### config.mk
export PLATFORM = asap7
export DESIGN_NAME = cmp_branch_unit
export DESIGN_NICKNAME = d
export VERILOG_FILES = /design/src/rtl/cmp_branch_unit.sv
export SDC_FILE = /design/constraint.sdc
export NUM_CORES = 1
export LEC_CHECK = 0
export BUFFER_PORTS_ARGS = -buffer_cell BUFx2_ASAP7_75t_R
export CAP_MARGIN = 10
export CORE_MARGIN = 2.5
export CORE_UTILIZATION = 45
export CORNER = BC
export DETAILED_ROUTE_END_ITERATION = 8
export HOLD_SLACK_MARGIN = 12.0
export PLACE_DENSITY = 0.69
export RECOVER_POWER = 25
export SLEW_MARGIN = 20
export SYNTH_ARGS = -nofsm -noshare
export SYNTH_HDL_FRONTEND = slang
export SYNTH_SLANG_ARGS = --single-unit
### constraint.sdc
# times in ps, capacitances in fF
create_clock -name clk -period 520 [get_ports clk]
set_clock_uncertainty 5 [all_clocks]
set_input_delay 156 -clock clk [delete_from_list [all_inputs] [get_ports clk]]
set_output_delay 156 -clock clk [all_outputs]
set_load 0.5 [all_outputs]
### src/rtl/cmp_branch_unit.sv
// Compare-and-branch unit: registers compare results into RD/flag and resolves
// BE/BNE branches against the stored flag. A taken branch is followed by one flush cycle.
module cmp_branch_unit #(
  parameter int DW       = 8,
  parameter int AW       = 8,
  parameter int SIGNED   = 0,
  parameter int RESET_PC = 0,
  parameter int CW       = 8
) (
  input  logic          clk,
  input  logic          rst,
  input  logic          en,
  input  logic [2:0]    opcode,
  input  logic [DW-1:0] R1,
  input  logic [DW-1:0] R2,
  input  logic [AW-1:0] target,
  input  logic          rel,
  output logic [DW-1:0] RD,
  output logic          flag,
  output logic [AW-1:0] pc,
  output logic          taken,
  output logic          flush,
  output logic [CW-1:0] taken_cnt
);

  typedef enum logic {RUN, FLUSH} state_t;

  state_t        state, state_nxt;
  logic [DW-1:0] rd_nxt;
  logic          flag_nxt;
  logic [AW-1:0] pc_nxt;
  logic          taken_nxt;
  logic [CW-1:0] cnt_nxt;
  logic          take;

  function automatic logic compare(input logic [2:0] op, input logic [DW-1:0] a,
                                   input logic [DW-1:0] b);
    logic signed [DW-1:0] sa;
    logic signed [DW-1:0] sb;
    logic lt;
    logic eq;
    sa = a;
    sb = b;
    lt = (SIGNED != 0) ? (sa < sb) : (a < b);
    eq = (a == b);
    case (op)
      3'b000:  compare = lt;
      3'b001:  compare = !lt && !eq;
      3'b010:  compare = eq;
      3'b011:  compare = !lt;
      3'b100:  compare = lt || eq;
      3'b101:  compare = !eq;
      default: compare = 1'b0;
    endcase
  endfunction

  function automatic logic [CW-1:0] sat_inc(input logic [CW-1:0] c);
    sat_inc = (&c) ? c : c + CW'(1);
  endfunction

  always_ff @(posedge clk or posedge rst) begin
    if (rst) begin
      state     <= RUN;
      RD        <= '0;
      flag      <= 1'b0;
      pc        <= AW'(RESET_PC);
      taken     <= 1'b0;
      taken_cnt <= '0;
    end else begin
      state     <= state_nxt;
      RD        <= rd_nxt;
      flag      <= flag_nxt;
      pc        <= pc_nxt;
      taken     <= taken_nxt;
      taken_cnt <= cnt_nxt;
    end
  end

  assign flush = (state == FLUSH);

  // BE (110) takes on flag=1, BNE (111) on flag=0; flag is last edge's compare result
  assign take = opcode[0] ? !flag : flag;

  always_comb begin
    state_nxt = state;
    rd_nxt    = RD;
    flag_nxt  = flag;
    pc_nxt    = pc;
    taken_nxt = 1'b0;
    cnt_nxt   = taken_cnt;
    case (state)
      RUN: begin
        if (en) begin
          if (opcode[2:1] != 2'b11) begin
            rd_nxt    = '0;
            rd_nxt[0] = compare(opcode, R1, R2);
            flag_nxt  = rd_nxt[0];
            pc_nxt    = pc + AW'(1);
          end else if (take) begin
            pc_nxt    = rel ? pc + target : target;
            taken_nxt = 1'b1;
            state_nxt = FLUSH;
            cnt_nxt   = sat_inc(taken_cnt);
          end else begin
            pc_nxt = pc + AW'(1);
          end
        end
      end
      FLUSH: state_nxt = RUN;
      default: state_nxt = RUN;
    endcase
  end

endmodule

======== Word-level counts from Yosys, hierarchy flattened ========
Index checks and enable logic that the tools add are counted.
word-level totals
  flip-flop bits (word level) ............. 19
  bits of input ports ..................... 31
operators by class
  add/sub/neg operators ................... 3
  magnitude comparators ................... 1
  equal/unequal tests ..................... 7
  multiplexer cells ....................... 10
  bitwise logic cells ..................... 3
  reductions and logical operators ........ 10
operator list
  cell                   count
  $mux W8                3
  $add A8 B1 Y8 const B  2
  $add A8 B8 Y8          1
  $eq A8 B8 Y1           1
  $lt A8 B8 Y1           1
  $reduce_and A8 Y1      1
  $eq A3 B2 Y1 const B   2
  $eq A3 B3 Y1 const B   2
  $pmux W1 S6            1
  $mux W1                5
  $reduce_and A5 Y1      1
  $eq A3 B1 Y1 const B   1
  $logic_not A1 Y1       3
  $logic_not A3 Y1       1
  $not A1 Y1             3
  $reduce_and A3 Y1      1
  $ne A2 B2 Y1 const B   1
  $pmux W1 S2            1
  $reduce_and A2 Y1      1
  $logic_and A1 B1 Y1    1
  $logic_or A1 B1 Y1     1

======== Logic depth before layout (Yosys ltp) ========
Gate-level depths: netlist (run 1).
  depth in word-level cells ............... 6
  gate-level depth with buffers ........... 12
  gate-level depth less buffers ........... 12

======== Worst setup path before layout (run 1) ========
No wires, ideal clock.
  kind .................................... input to register
  start ................................... input port target[0]
  end ..................................... register pc[7]
  setup time .............................. 14.8 ps
  arrival ................................. 342.6 ps
  required time ........................... 500.2 ps
  path slack .............................. 157.6 ps
  cell stages on the path ................. 11
  path through ............................ AND2x2 -> FAx1 -> INVx1 -> FAx1 -> INVx1 -> MAJx2 -> AO221x1 -> AND3x1 -> OAI21x1 -> XNOR2x2 -> OA211x2
between the ends
  word-level cells in the longest chain between the ends .. 4
ends and longest elaborated chain
  element               RTL line  text
  from (decl)           16        input logic [AW-1:0] target,
  $add A8 B8 Y8         100       pc_nxt = rel ? pc + target : target;
  $mux W8               100
  $mux W8               99        end else if (take) begin
  $mux W8               94        if (opcode[2:1] != 2'b11) begin
  to (signal assigned)  66        pc <= AW'(RESET_PC);
  to (signal assigned)  73        pc <= pc_nxt;
  to (decl)             20        output logic [AW-1:0] pc,
No other way between the ends.
A chain may end at the register's enable or synchronous reset.

======== Worst setup path after layout (run 1) ========
Same ends and word-level chain as after synthesis.

==> reports/qor.tcl, run 1 <==
set qor(drt_first_pass_iters) 3
set qor(cts-buffers-inserted) 3
set qor(async_flop_share_pct) 100
set qor(total_power_uw) 306
set qor(vias_per_cell) 5.94
set qor(synthDistinctLibCells) 36
set qor(yosys_warnings) 1
set qor(fin_crit_ps) 351
set qor(tritoncts) {built}
set qor(diodes) 0
set qor(outcome) {finished clean}
set qor(fmaxAchievable_mhz) 2850
set qor(dpl.hpwl_um) 476
set qor(maximum_buffer_depth_of_the_clock_tree) 2
set qor(num_io_pins) 58
set qor(track_usage_pct) 4.32
set qor(min_to) {taken_cnt[7]}
set qor(nFillCells) 305
set qor(drt_iter0_drc) 51
set qor(postSynthRegisterBits) 18
set qor(grt_overflow) 0
set qor(global_route.usage.m4_pct) 3.25
set qor(clock_sinks) 18
set qor(worstHoldPathType) {flop to flop}
set qor(grt_max_degree) 19
set qor(chipHeight_um) 12.4
set qor(std_cell_rows) 26
set qor(post_drt_wl_per_cell_um) 1.74
set qor(grt.m2_usage_pct) 8.23
set qor(timing.max_slew.rel_slack_pct) 65.3
set qor(first_pass_grt_wire_length_um) 867
set qor(worst-path-max-fanout) 3
set qor(totalNegativeSetupSlack_ps) 0
set qor(rsz0062_at_grt) {no}
set qor(floorplan.die.width_um) 12.4
set qor(reg2regPathDepth) 12
set qor(dr_total_vias) 1870
set qor(vdd.ir_drop.worst_mv) 1.47
set qor(leakagePower_nw) 17.7
set qor(seq_area_um2) 6.82
set qor(yosysSeqAreaShare_pct) 27.8
set qor(critPathSlowestCell) {AO221x1}
set qor(core_ar_um2) 51.6
set qor(min_period_over_period_pct) 67.6
set qor(worst_setup_path_end_kind) {flop}
set qor(initial_utilization_pct) 47.6
set qor(postCtsSetupBuffers) 0
set qor(netlist_area_um2) 24.5
set qor(clock_latency_ps) 34
set qor(area_added_between_synthesis_and_finish_pct) 23.2
set qor(routed_wirelength_um) 548
set qor(worstPathArrival_ps) 368
set qor(dominantRegCellSynth) {DFFASRHQNx1}
set qor(io_buffers) 50
set qor(cts_htree_levels) 1
set qor(cellPowerDensity_nw_per_um2) 10100
set qor(final-hold-violation-count) 0
set qor(min_from) {taken_cnt[7]}
set qor(routabilityCongestion) 0.536
set qor(drive_above_1_share_pct) 44.1
set qor(worstPathRequired_ps) 536
set qor(grt_pass1_vias) 1743
set qor(cts-resized-gates) 0
set qor(drc) 0
set qor(grt_most_used_layer) {M2}
set qor(final-setup-viol-count) 0
set qor(syn-mean-instance-area_um2) 0.124
set qor(total_of_max_cap_violations) 0
set qor(finalMaxSlewViolations) 0
set qor(clock_transition_at_the_registers_of_the_reported_paths_ps) 24
set qor(cell_chain_critical_path) {BUFx2 > AND2x2 > FAx1 > INVx1 > FAx1 > INVx1 > MAJx2 > AO221x1 > AND3x1 > OAI21x1 > XNOR2x2 > OA211x2}
set qor(r2r_end) {pc[7]}
set qor(worstSetupStartpointType) {input port}
set qor(r2r-start) {pc[0]}
set qor(fin_nets) 297
set qor(clockRootBuffer) {BUFx2}
set qor(slowest_delay_ps) 25
set qor(synthCells) 198
set qor(r2r_setup_slack_ps) 223
set qor(fp.dieArea_um2) 153
set qor(worst_slew_pin_slew_ps) 111
set qor(antenna_violation_net_count_after_detailed_routing) 0
set qor(worst_setup_path_startpoint) {target[0]}
set qor(multi_input_logic_area_um2) 15.1
set qor(grt_use_m3_pct) 7.93
set qor(path_class) {input port to flop}
set qor(worst_hold_path.num_cells) 1
set qor(holdBufCountCts) 0
-- cell families after synthesis --
family	after synthesis	synth area share (%)
buf+inv	47	10.1
simple gates	54	21.3
compound gates	45	20.1
xor+xnor	21	13.9
fa+ha+maj	11	6.48
flops	18	27.8
other cells	2	0.357
-- state kept, by name, indices dropped and copies added, names as in the netlist --
register	cells
pc	8
taken_cnt	8
flag	1
flush	1
-- synth_stat cells (all sizes together), types with 4 or more instances --
master	count	area share (%)
INV	35	6.5
DFFASRHQN	18	28
XNOR2	18	12
AO21	15	5.4
BUF	12	3.6
AND2	11	4.2
NAND2	10	3.8
MAJ	9	4.8
OAI21	7	3.3
OR2	7	2.5
OR3	7	2.8
OR4	7	3.1
AND3	6	2.1
AOI21	6	2.9
OA211	5	2.4
AO32	4	1.9
-- power by group --
part | switching, mW | internal, mW | total [mW]
logic | 0.0763 | 0.103 | 0.179
clock network | 0.0172 | 0.0165 | 0.0337
registers | 0.0224 | 0.0707 | 0.0931
-- per-stage QoR --
step	std cells	worst slack [ps]	cell area (um^2)	utilization [%]	hold WS (ps)
after floorplan	221	158	25.5	-	35.6
after global placement	311	136	29.8	57.8	36.8
after detailed placement	311	133	29.8	57.8	37.2
after CTS	315	169	30.2	58.6	37.4
after global routing	315	165	30.2	58.6	39.1
final	315	169	30.2	58.6	37.2
-- critical path, delay by kind of cell --
family | cells | cell delay, ps
xor gates and xnor gates | 1 | 22
and+or+nand+nor | 2 | 33
adders and majority gates | 3 | 61
buffers and inverters | 3 | 41
AOI/OAI and AO/OA | 3 | 54
-- routing by layer --
layer	wire length [um]	share of wire, %	vias up
M7	0	0	-
M3	239	44	103
M2	190	35	979
M5	35	6.4	0
M4	83	15	32
M6	0	0	0
M1	-	-	756
-- how the worst max path moves through the flow --
stage          slack (ps)  cells past startpoint    end
4_1_cts               169                     12  pc[7]
3_5_place_dp          133                     12  pc[7]
2_1_floorplan         158                     11  pc[7]
3_3_place_gp          136                     12  pc[7]
5_1_grt               165                     12  pc[7]
6_report              169                     12  pc[7]
-- cells in the final DEF (no fill, tap or decap), types with 4 or more instances in the layout --
| cell type | instances |
|---|---|
| BUFx2 | 53 |
| OA211x2 | 5 |
| AND3x1 | 6 |
| OR3x1 | 4 |
| AOI21x1 | 6 |
| MAJx2 | 9 |
| TIEHIx1 | 18 |
| AO32x1 | 4 |
| INVx1 | 34 |
| OAI21x1 | 7 |
| OR4x1 | 4 |
| AO21x1 | 15 |
| XNOR2x2 | 16 |
| AND2x2 | 10 |
| DFFASRHQNx1 | 18 |
| NAND2x1 | 9 |
| TIELOx1 | 7 |
| OR2x2 | 7 |
-- area by class of cell --
type                            count  area share, %
Clock buffer                        4           1.30
Inverter                           35           5.31
Multi-Input combinational cell    131           50.1
Sequential cell                    18           22.6
Tap cell                           52           5.02
Tie cell                           25           3.62
Timing Repair Buffer               50           12.1
Power figures use the tool's default switching activity.
==> run 2: changes to the inputs <==
--- a/config.mk
+++ b/config.mk
@@ -5,6 +5,7 @@
 export SDC_FILE = /design/constraint.sdc
 export NUM_CORES = 1
 export LEC_CHECK = 0
+export ABC_AREA = 1
 export BUFFER_PORTS_ARGS = -buffer_cell BUFx2_ASAP7_75t_R
 export CAP_MARGIN = 10
 export CORE_MARGIN = 2.5
==> constraint.sdc (replaced) <==
# times in ps, capacitances in fF
create_clock -name clk -period 300 [get_ports clk]
set_clock_uncertainty 5 [all_clocks]
set_input_delay 90 -clock clk [delete_from_list [all_inputs] [get_ports clk]]
set_output_delay 90 -clock clk [all_outputs]
set_load 0.5 [all_outputs]
==> run 2 against run 1 <==
Non-clock buffer count grew 2. Utilization shrank 2.3 points. Global-route usage shrank 0.19 points. Synthesized area grew 33%. Routed wire length grew 12%. Synthesized cell count grew 43%. Cell count grew 30%. Largest power group unchanged. Die area grew 19%. Clock-buffer cell count is the same. Worst setup slack lost 120 ps.
==> reports/qor.tcl, run 2 <==
set qor(dpl.hpwl_um) 553
set qor(path_class) {input port to flop}
set qor(nFillCells) 415
set qor(area_added_between_synthesis_and_finish_pct) 17.9
set qor(grt.m2_usage_pct) 8.14
set qor(dominantRegCellSynth) {DFFASRHQNx1}
set qor(routabilityCongestion) 0.531
set qor(worstHoldPathType) {flop to flop}
set qor(grt_most_used_layer) {M3}
set qor(yosys_warnings) 1
set qor(worst_slew_pin_slew_ps) 113
set qor(leakagePower_nw) 21.3
set qor(clock_sinks) 18
set qor(io_buffers) 50
set qor(core_ar_um2) 68.2
set qor(seq_area_um2) 6.82
set qor(yosysSeqAreaShare_pct) 21.0
set qor(dr_total_vias) 2297
set qor(diodes) 0
set qor(grt_use_m3_pct) 8.61
set qor(floorplan.die.width_um) 13.5
set qor(global_route.usage.m4_pct) 1.62
set qor(layout_top_registers) {pc x8, taken_cnt x8}
set qor(place.detailed.instances) 406
set qor(final-hold-violation-count) 0
set qor(std_cell_rows) 30
set qor(worst-path-max-fanout) 3
set qor(grt_max_degree) 19
set qor(timing.max_slew.rel_slack_pct) 64.5
set qor(most_frequent_cells_in_the_layout) {BUFx2, INVx1, NAND2x1, NOR2x1, OAI21x1}
set qor(reg2regPathDepth) 9
set qor(antenna_violation_net_count_after_detailed_routing) 0
set qor(drc) 0
set qor(holdBufCountCts) 0
set qor(maximum_buffer_depth_of_the_clock_tree) 2
set qor(layout_commonest_cell) {BUFx2}
set qor(synth.top_cell.area_share_pct) 21.0
set qor(synthDistinctLibCells) 31
set qor(fp.dieArea_um2) 182
set qor(yosys.area.top_type) {DFFASRHQNx1}
set qor(initial_utilization_pct) 47.7
set qor(rsz0062_at_grt) {no}
set qor(r2r_setup_slack_ps) 66
set qor(worst_setup_path_end_kind) {flop}
set qor(r2r-start) {pc[0]}
set qor(track_usage_pct) 4.12
set qor(yosys-top-cells-area) {DFFASRHQNx1, NAND2x1, NOR2x1, XOR2x2, OAI21x1}
set qor(cts_htree_levels) 1
set qor(clock_latency_ps) 33
set qor(worst_hold_path.num_cells) 1
set qor(worstSetupStartpointType) {input port}
set qor(worstPathArrival_ps) 269
set qor(first_pass_grt_wire_length_um) 999
set qor(finalHoldWorstSlack_ps) 40.6
set qor(outcome) {finished clean}
set qor(post_drt_wl_per_cell_um) 1.50
set qor(synthCells) 283
set qor(chipHeight_um) 13.5
set qor(syn-mean-instance-area_um2) 0.115
set qor(cts-buffers-inserted) 3
set qor(num_io_pins) 58
set qor(fin_crit_ps) 252
set qor(clockRootBuffer) {BUFx2}
set qor(netlist_area_um2) 32.6
set qor(synth_commonest_cells) {INVx1, NAND2x1, NOR2x1, OAI21x1, XOR2x2}
set qor(grt_pass1_vias) 2236
set qor(vias_per_cell) 5.60
set qor(multi_input_logic_area_um2) 21.9
set qor(fmaxAchievable_mhz) 3960
set qor(worstPathRequired_ps) 316
set qor(vdd.ir_drop.worst_mv) 3.07
set qor(min_period_over_period_pct) 84.1
set qor(cellPowerDensity_nw_per_um2) 17300
set qor(r2r_end) {pc[5]}
set qor(min_from) {pc[2]}
set qor(routed_wirelength_um) 616
set qor(grt_overflow) 0
set qor(final-setup-viol-count) 0
set qor(setup.worst_path.end) {pc[5]}
set qor(yosys.cell_count.top_type) {INVx1}
set qor(finish.cell_count_without_fillers) 410
set qor(tritoncts) {built}
set qor(clock_transition_at_the_registers_of_the_reported_paths_ps) 24
set qor(cts-resized-gates) 0
set qor(async_flop_share_pct) 100
set qor(fin_nets) 384
set qor(drt_first_pass_iters) 2
set qor(total_of_max_cap_violations) 0
set qor(finalMaxSlewViolations) 0
set qor(totalNegativeSetupSlack_ps) 0
set qor(postCtsSetupBuffers) 0
set qor(worst_setup_path_startpoint) {target[0]}
set qor(drt_iter0_drc) 21
set qor(drive_above_1_share_pct) 32.0
set qor(postSynthRegisterBits) 18
[run 2: cell count changes in the layout (fill, tap and decap cells not counted), moves of 8 or more]
cell and change:
NAND2x1 +30, XOR2x2 +17, AOI21x1 +12, NOR2x1 +38
XNOR2x2 -9, MAJx2 -8, INVx1 +15, OAI21x1 +19
[run 2: through the flow]
stage,util (%),power [mW],setup slack [ps],cell area (um^2)
after global placement,55.7,0.611,15.3,38.0
final,56.3,0.665,47.6,38.4
after global routing,56.3,0.695,38.5,38.4
after floorplan,-,0.537,34.3,33.6
after CTS,56.3,0.671,48.5,38.4
after detailed placement,55.7,0.614,11.8,38.0
[run 2: critical path, stage by stage]
cell	delay (ps)
BUFx2	11
INVx1	9
NOR2x1	11
FAx1	25
INVx1	17
FAx1	29
INVx1	16
AO21x1	19
XOR2x2	19
OAI21x1	9
AO21x1	14
[run 2: how the worst min path moves through the flow]
stage             to  slack [ps]
2_1_floorplan  pc[2]          38
3_3_place_gp   pc[2]          41
3_5_place_dp   pc[2]          40
4_1_cts        pc[2]          41
5_1_grt        pc[2]          43
6_report       pc[2]          41
[run 2: where the power goes]
group          switching, mW  internal, mW  leakage (nW)  total (mW)
clock                 0.0291        0.0286         0.283      0.0576
combinational          0.217         0.215          19.0       0.432
sequential            0.0506         0.124          2.03       0.175
total                  0.297         0.368          21.3       0.665
[run 2: kinds of logic (layout without fill, tap and decap cells)]
logic type               count (synthesis)  in the layout  share of synthesized area [%]
AND/OR/NAND/NOR                         96             96                           28.3
AO/OA/AOI/OAI                           71             71                           24.1
buffers and inverters                   66            110                           11.4
XOR/XNOR                                27             27                           13.3
flip-flops                              18             18                           21.0
adder cells (fa/ha/maj)                  3              3                           1.66
other                                    2             25                          0.269
[run 2: final cells by class]
| cell class | count | area share [%] |
|---|---|---|
| Clock buffer | 4 | 1.03 |
| Inverter | 54 | 6.72 |
| Multi-Input combinational cell | 197 | 57.1 |
| Sequential cell | 18 | 17.8 |
| Tap cell | 60 | 4.56 |
| Tie cell | 25 | 2.85 |
| Timing Repair Buffer | 52 | 9.95 |
[run 2: per-layer routing]
metal | share of wire, % | up-vias | routed length, um
M7 | 0 | - | 0
M5 | 6.0 | 0 | 37
M3 | 48 | 106 | 294
M6 | 0 | 0 | 0
M4 | 11 | 30 | 65
M1 | - | 966 | -
M2 | 35 | 1195 | 218
==> run 3: changes to the inputs <==
--- a/config.mk
+++ b/config.mk
@@ -5,7 +5,7 @@
 export SDC_FILE = /design/constraint.sdc
 export NUM_CORES = 1
 export LEC_CHECK = 0
-export ABC_AREA = 1
+export ABC_AREA = 0
 export BUFFER_PORTS_ARGS = -buffer_cell BUFx2_ASAP7_75t_R
 export CAP_MARGIN = 10
 export CORE_MARGIN = 2.5
==> constraint.sdc (replaced) <==
# times in ps, capacitances in fF
create_clock -name clk -period 251 [get_ports clk]
set_clock_uncertainty 5 [all_clocks]
set_input_delay 75.3 -clock clk [delete_from_list [all_inputs] [get_ports clk]]
set_output_delay 75.3 -clock clk [all_outputs]
set_load 0.5 [all_outputs]
==> run 3 against run 2 <==
The flow now finishes with violations (negative setup slack). Final area shrank 17%. Global-route usage grew 0.38 points. First-iteration DRC count grew 9.5%. Via count shrank 14%. Largest power group unchanged.
==> reports/qor.tcl, run 3 (synthesis gave the netlist of run 1 again) <==
set qor(outcome) {finished, violations left}
set qor(violations) {negative setup slack}
set qor(r2r_setup_slack_ps) -13
set qor(fin_nets) 317
set qor(worst_slew_pin_slew_ps) 113
set qor(dr_wl_m4_um) 91
set qor(worst_setup_path_end_kind) {flop}
set qor(holdBufCountCts) 0
set qor(antenna_violation_net_count_after_detailed_routing) 0
set qor(final_area_um2) 32.0
set qor(r2r-start) {pc[0]}
set qor(routed_wirelength_um) 561
set qor(postCtsSetupBuffers) 0
set qor(track_usage_pct) 4.50
set qor(layout_commonest_cell) {BUFx2}
set qor(clock_sinks) 18
set qor(leakagePower_nw) 19.4
set qor(std_cell_rows) 26
set qor(worstSetupStartpointType) {flop}
set qor(final-setup-viol-count) 2
set qor(path_class) {flop to flop}
set qor(min_to) {taken_cnt[7]}
set qor(post_drt_wl_per_cell_um) 1.67
set qor(layout.core_utilization_pct) 62.1
set qor(detail_route.wirelength.m2_um) 207
set qor(fin_ws_ps) -12.9
set qor(dr_total_vias) 1974
set qor(most_frequent_cells_in_the_layout) {BUFx2, INVx1, BUFx3, DFFASRHQNx1, TIEHIx1}
set qor(drt_first_pass_iters) 2
set qor(grt_pass1_vias) 1867
set qor(worst_setup_path_startpoint) {pc[0]}
set qor(area_added_between_synthesis_and_finish_pct) 30.6
set qor(diodes) 0
set qor(finish.cell_count_without_fillers) 335
set qor(core_ar_um2) 51.6
set qor(cts-resized-gates) 0
set qor(placed_area_um2) 31.6
set qor(cts-buffers-inserted) 3
set qor(floorplan.die.width_um) 12.4
set qor(vdd.ir_drop.worst_mv) 3.92
set qor(grt_max_degree) 19
set qor(drive_above_1_share_pct) 48.1
set qor(num_io_pins) 58
set qor(drc) 0
set qor(total_of_max_cap_violations) 0
set qor(min_period_over_period_pct) 105
set qor(min_from) {taken_cnt[7]}
set qor(initial_utilization_pct) 47.6
set qor(place.detailed.instances) 331
set qor(rsz0062_at_grt) {yes}
set qor(finalMaxSlewViolations) 0
set qor(final-hold-violation-count) 0
set qor(first_pass_grt_wire_length_um) 890
set qor(grt_overflow) 0
set qor(worstPathRequired_ps) 268
set qor(worstHoldPathType) {flop to flop}
set qor(cts_htree_levels) 1
set qor(dpl.hpwl_um) 485
set qor(fp.dieArea_um2) 153
set qor(worst-path-max-fanout) 2
set qor(drt_iter0_drc) 23
set qor(maximum_buffer_depth_of_the_clock_tree) 2
set qor(chipHeight_um) 12.4
set qor(cellPowerDensity_nw_per_um2) 21000
set qor(io_buffers) 50
set qor(fmaxAchievable_mhz) 3790
set qor(reg2regPathDepth) 12
set qor(r2r_end) {pc[7]}
set qor(worst_hold_path.num_cells) 1
set qor(nFillCells) 314
set qor(clock_transition_at_the_registers_of_the_reported_paths_ps) 24
set qor(finalHoldWorstSlack_ps) 37.7
set qor(vias_per_cell) 5.89
set qor(tritoncts) {built}
set qor(m3RoutedLength_um) 238
set qor(fin_crit_ps) 264
set qor(worstPathArrival_ps) 281
set qor(clockRootBuffer) {BUFx2}
set qor(routabilityCongestion) 0.533
set qor(layout_top_registers) {pc x8, taken_cnt x8}
set qor(clock_latency_ps) 34
set qor(timing.max_slew.rel_slack_pct) 64.6
## run 3: changes by cell type in the layout (fill, tap and decap cells not counted), sizes merged, moves of 5 or more
cell / delta
NOR2: -42
AND2: +6
MAJ: +8
AOI21: -12
OAI21: -19
AND3: +5
XNOR2: +11
BUF: +18
XOR2: -17
OR4: +7
OR3: +7
NAND2: -34
INV: -19
OR2: +7
## run 3: worst max-delay path by stage
stage | endpoint | slack, ps | cells after the start
final | pc[7] | -13 | 12
after global routing | pc[7] | -23 | 12
after CTS | pc[7] | -14 | 12
after detailed placement | pc[7] | -47 | 12
after global placement | pc[7] | -46 | 12
after floorplan | pc[5] | -29 | 11
## run 3: final cells by class
class	instances	area (um^2)	area share, %
clock buffer	4	0.394	1.23
inverter	35	1.60	5.01
multi-input combinational	131	15.2	47.5
sequential	18	6.82	21.3
tap	52	1.52	4.74
tie	25	1.09	3.42
timing repair buffer	70	5.39	16.8
## run 3: critical path: stages (launching register included)
cell	delay [ps]
DFFASRHQNx1	46
INVx1	11
AND2x4	16
FAx1	14
INVx1	15
FAx1	22
INVx1	11
MAJx2	23
AO221x1	25
AND3x1	15
OAI21x1	10
XNOR2x2	21
OA211x2	18
## run 3: timing repair
action                                  CTS  global route
cloned                                    0             0
pin swaps                                 4             3
endpoints found under the setup margin    3             4
## run 3: per-stage QoR
step | TNS, ps | setup slack (ps) | total power [mW]
floorplan | -63.5 | -29.2 | 0.491
CTS | -28.1 | -14.4 | 0.678
global route | -56.4 | -23.5 | 0.701
global placement | -182 | -46.4 | 0.605
detailed placement | -185 | -47.0 | 0.608
finish | -25.6 | -12.9 | 0.672
## run 3: per-layer routing
| metal | share of wire (%) | up-vias | global-route usage, % |
|---|---|---|---|
| M1 | - | 797 | - |
| M4 | 16 | 23 | 3.40 |
| M6 | 0 | 0 | 0 |
| M2 | 37 | 1036 | 9.14 |
| M5 | 4.1 | 0 | 1.44 |
| M7 | 0 | - | 0 |
| M3 | 42 | 118 | 8.15 |
## run 3: power by group
part	internal, mW	switching (mW)	leakage (nW)
sequential	0.146	0.0423	2.08
clock	0.0341	0.0366	0.283
combinational	0.243	0.170	17.0
total	0.423	0.249	19.4
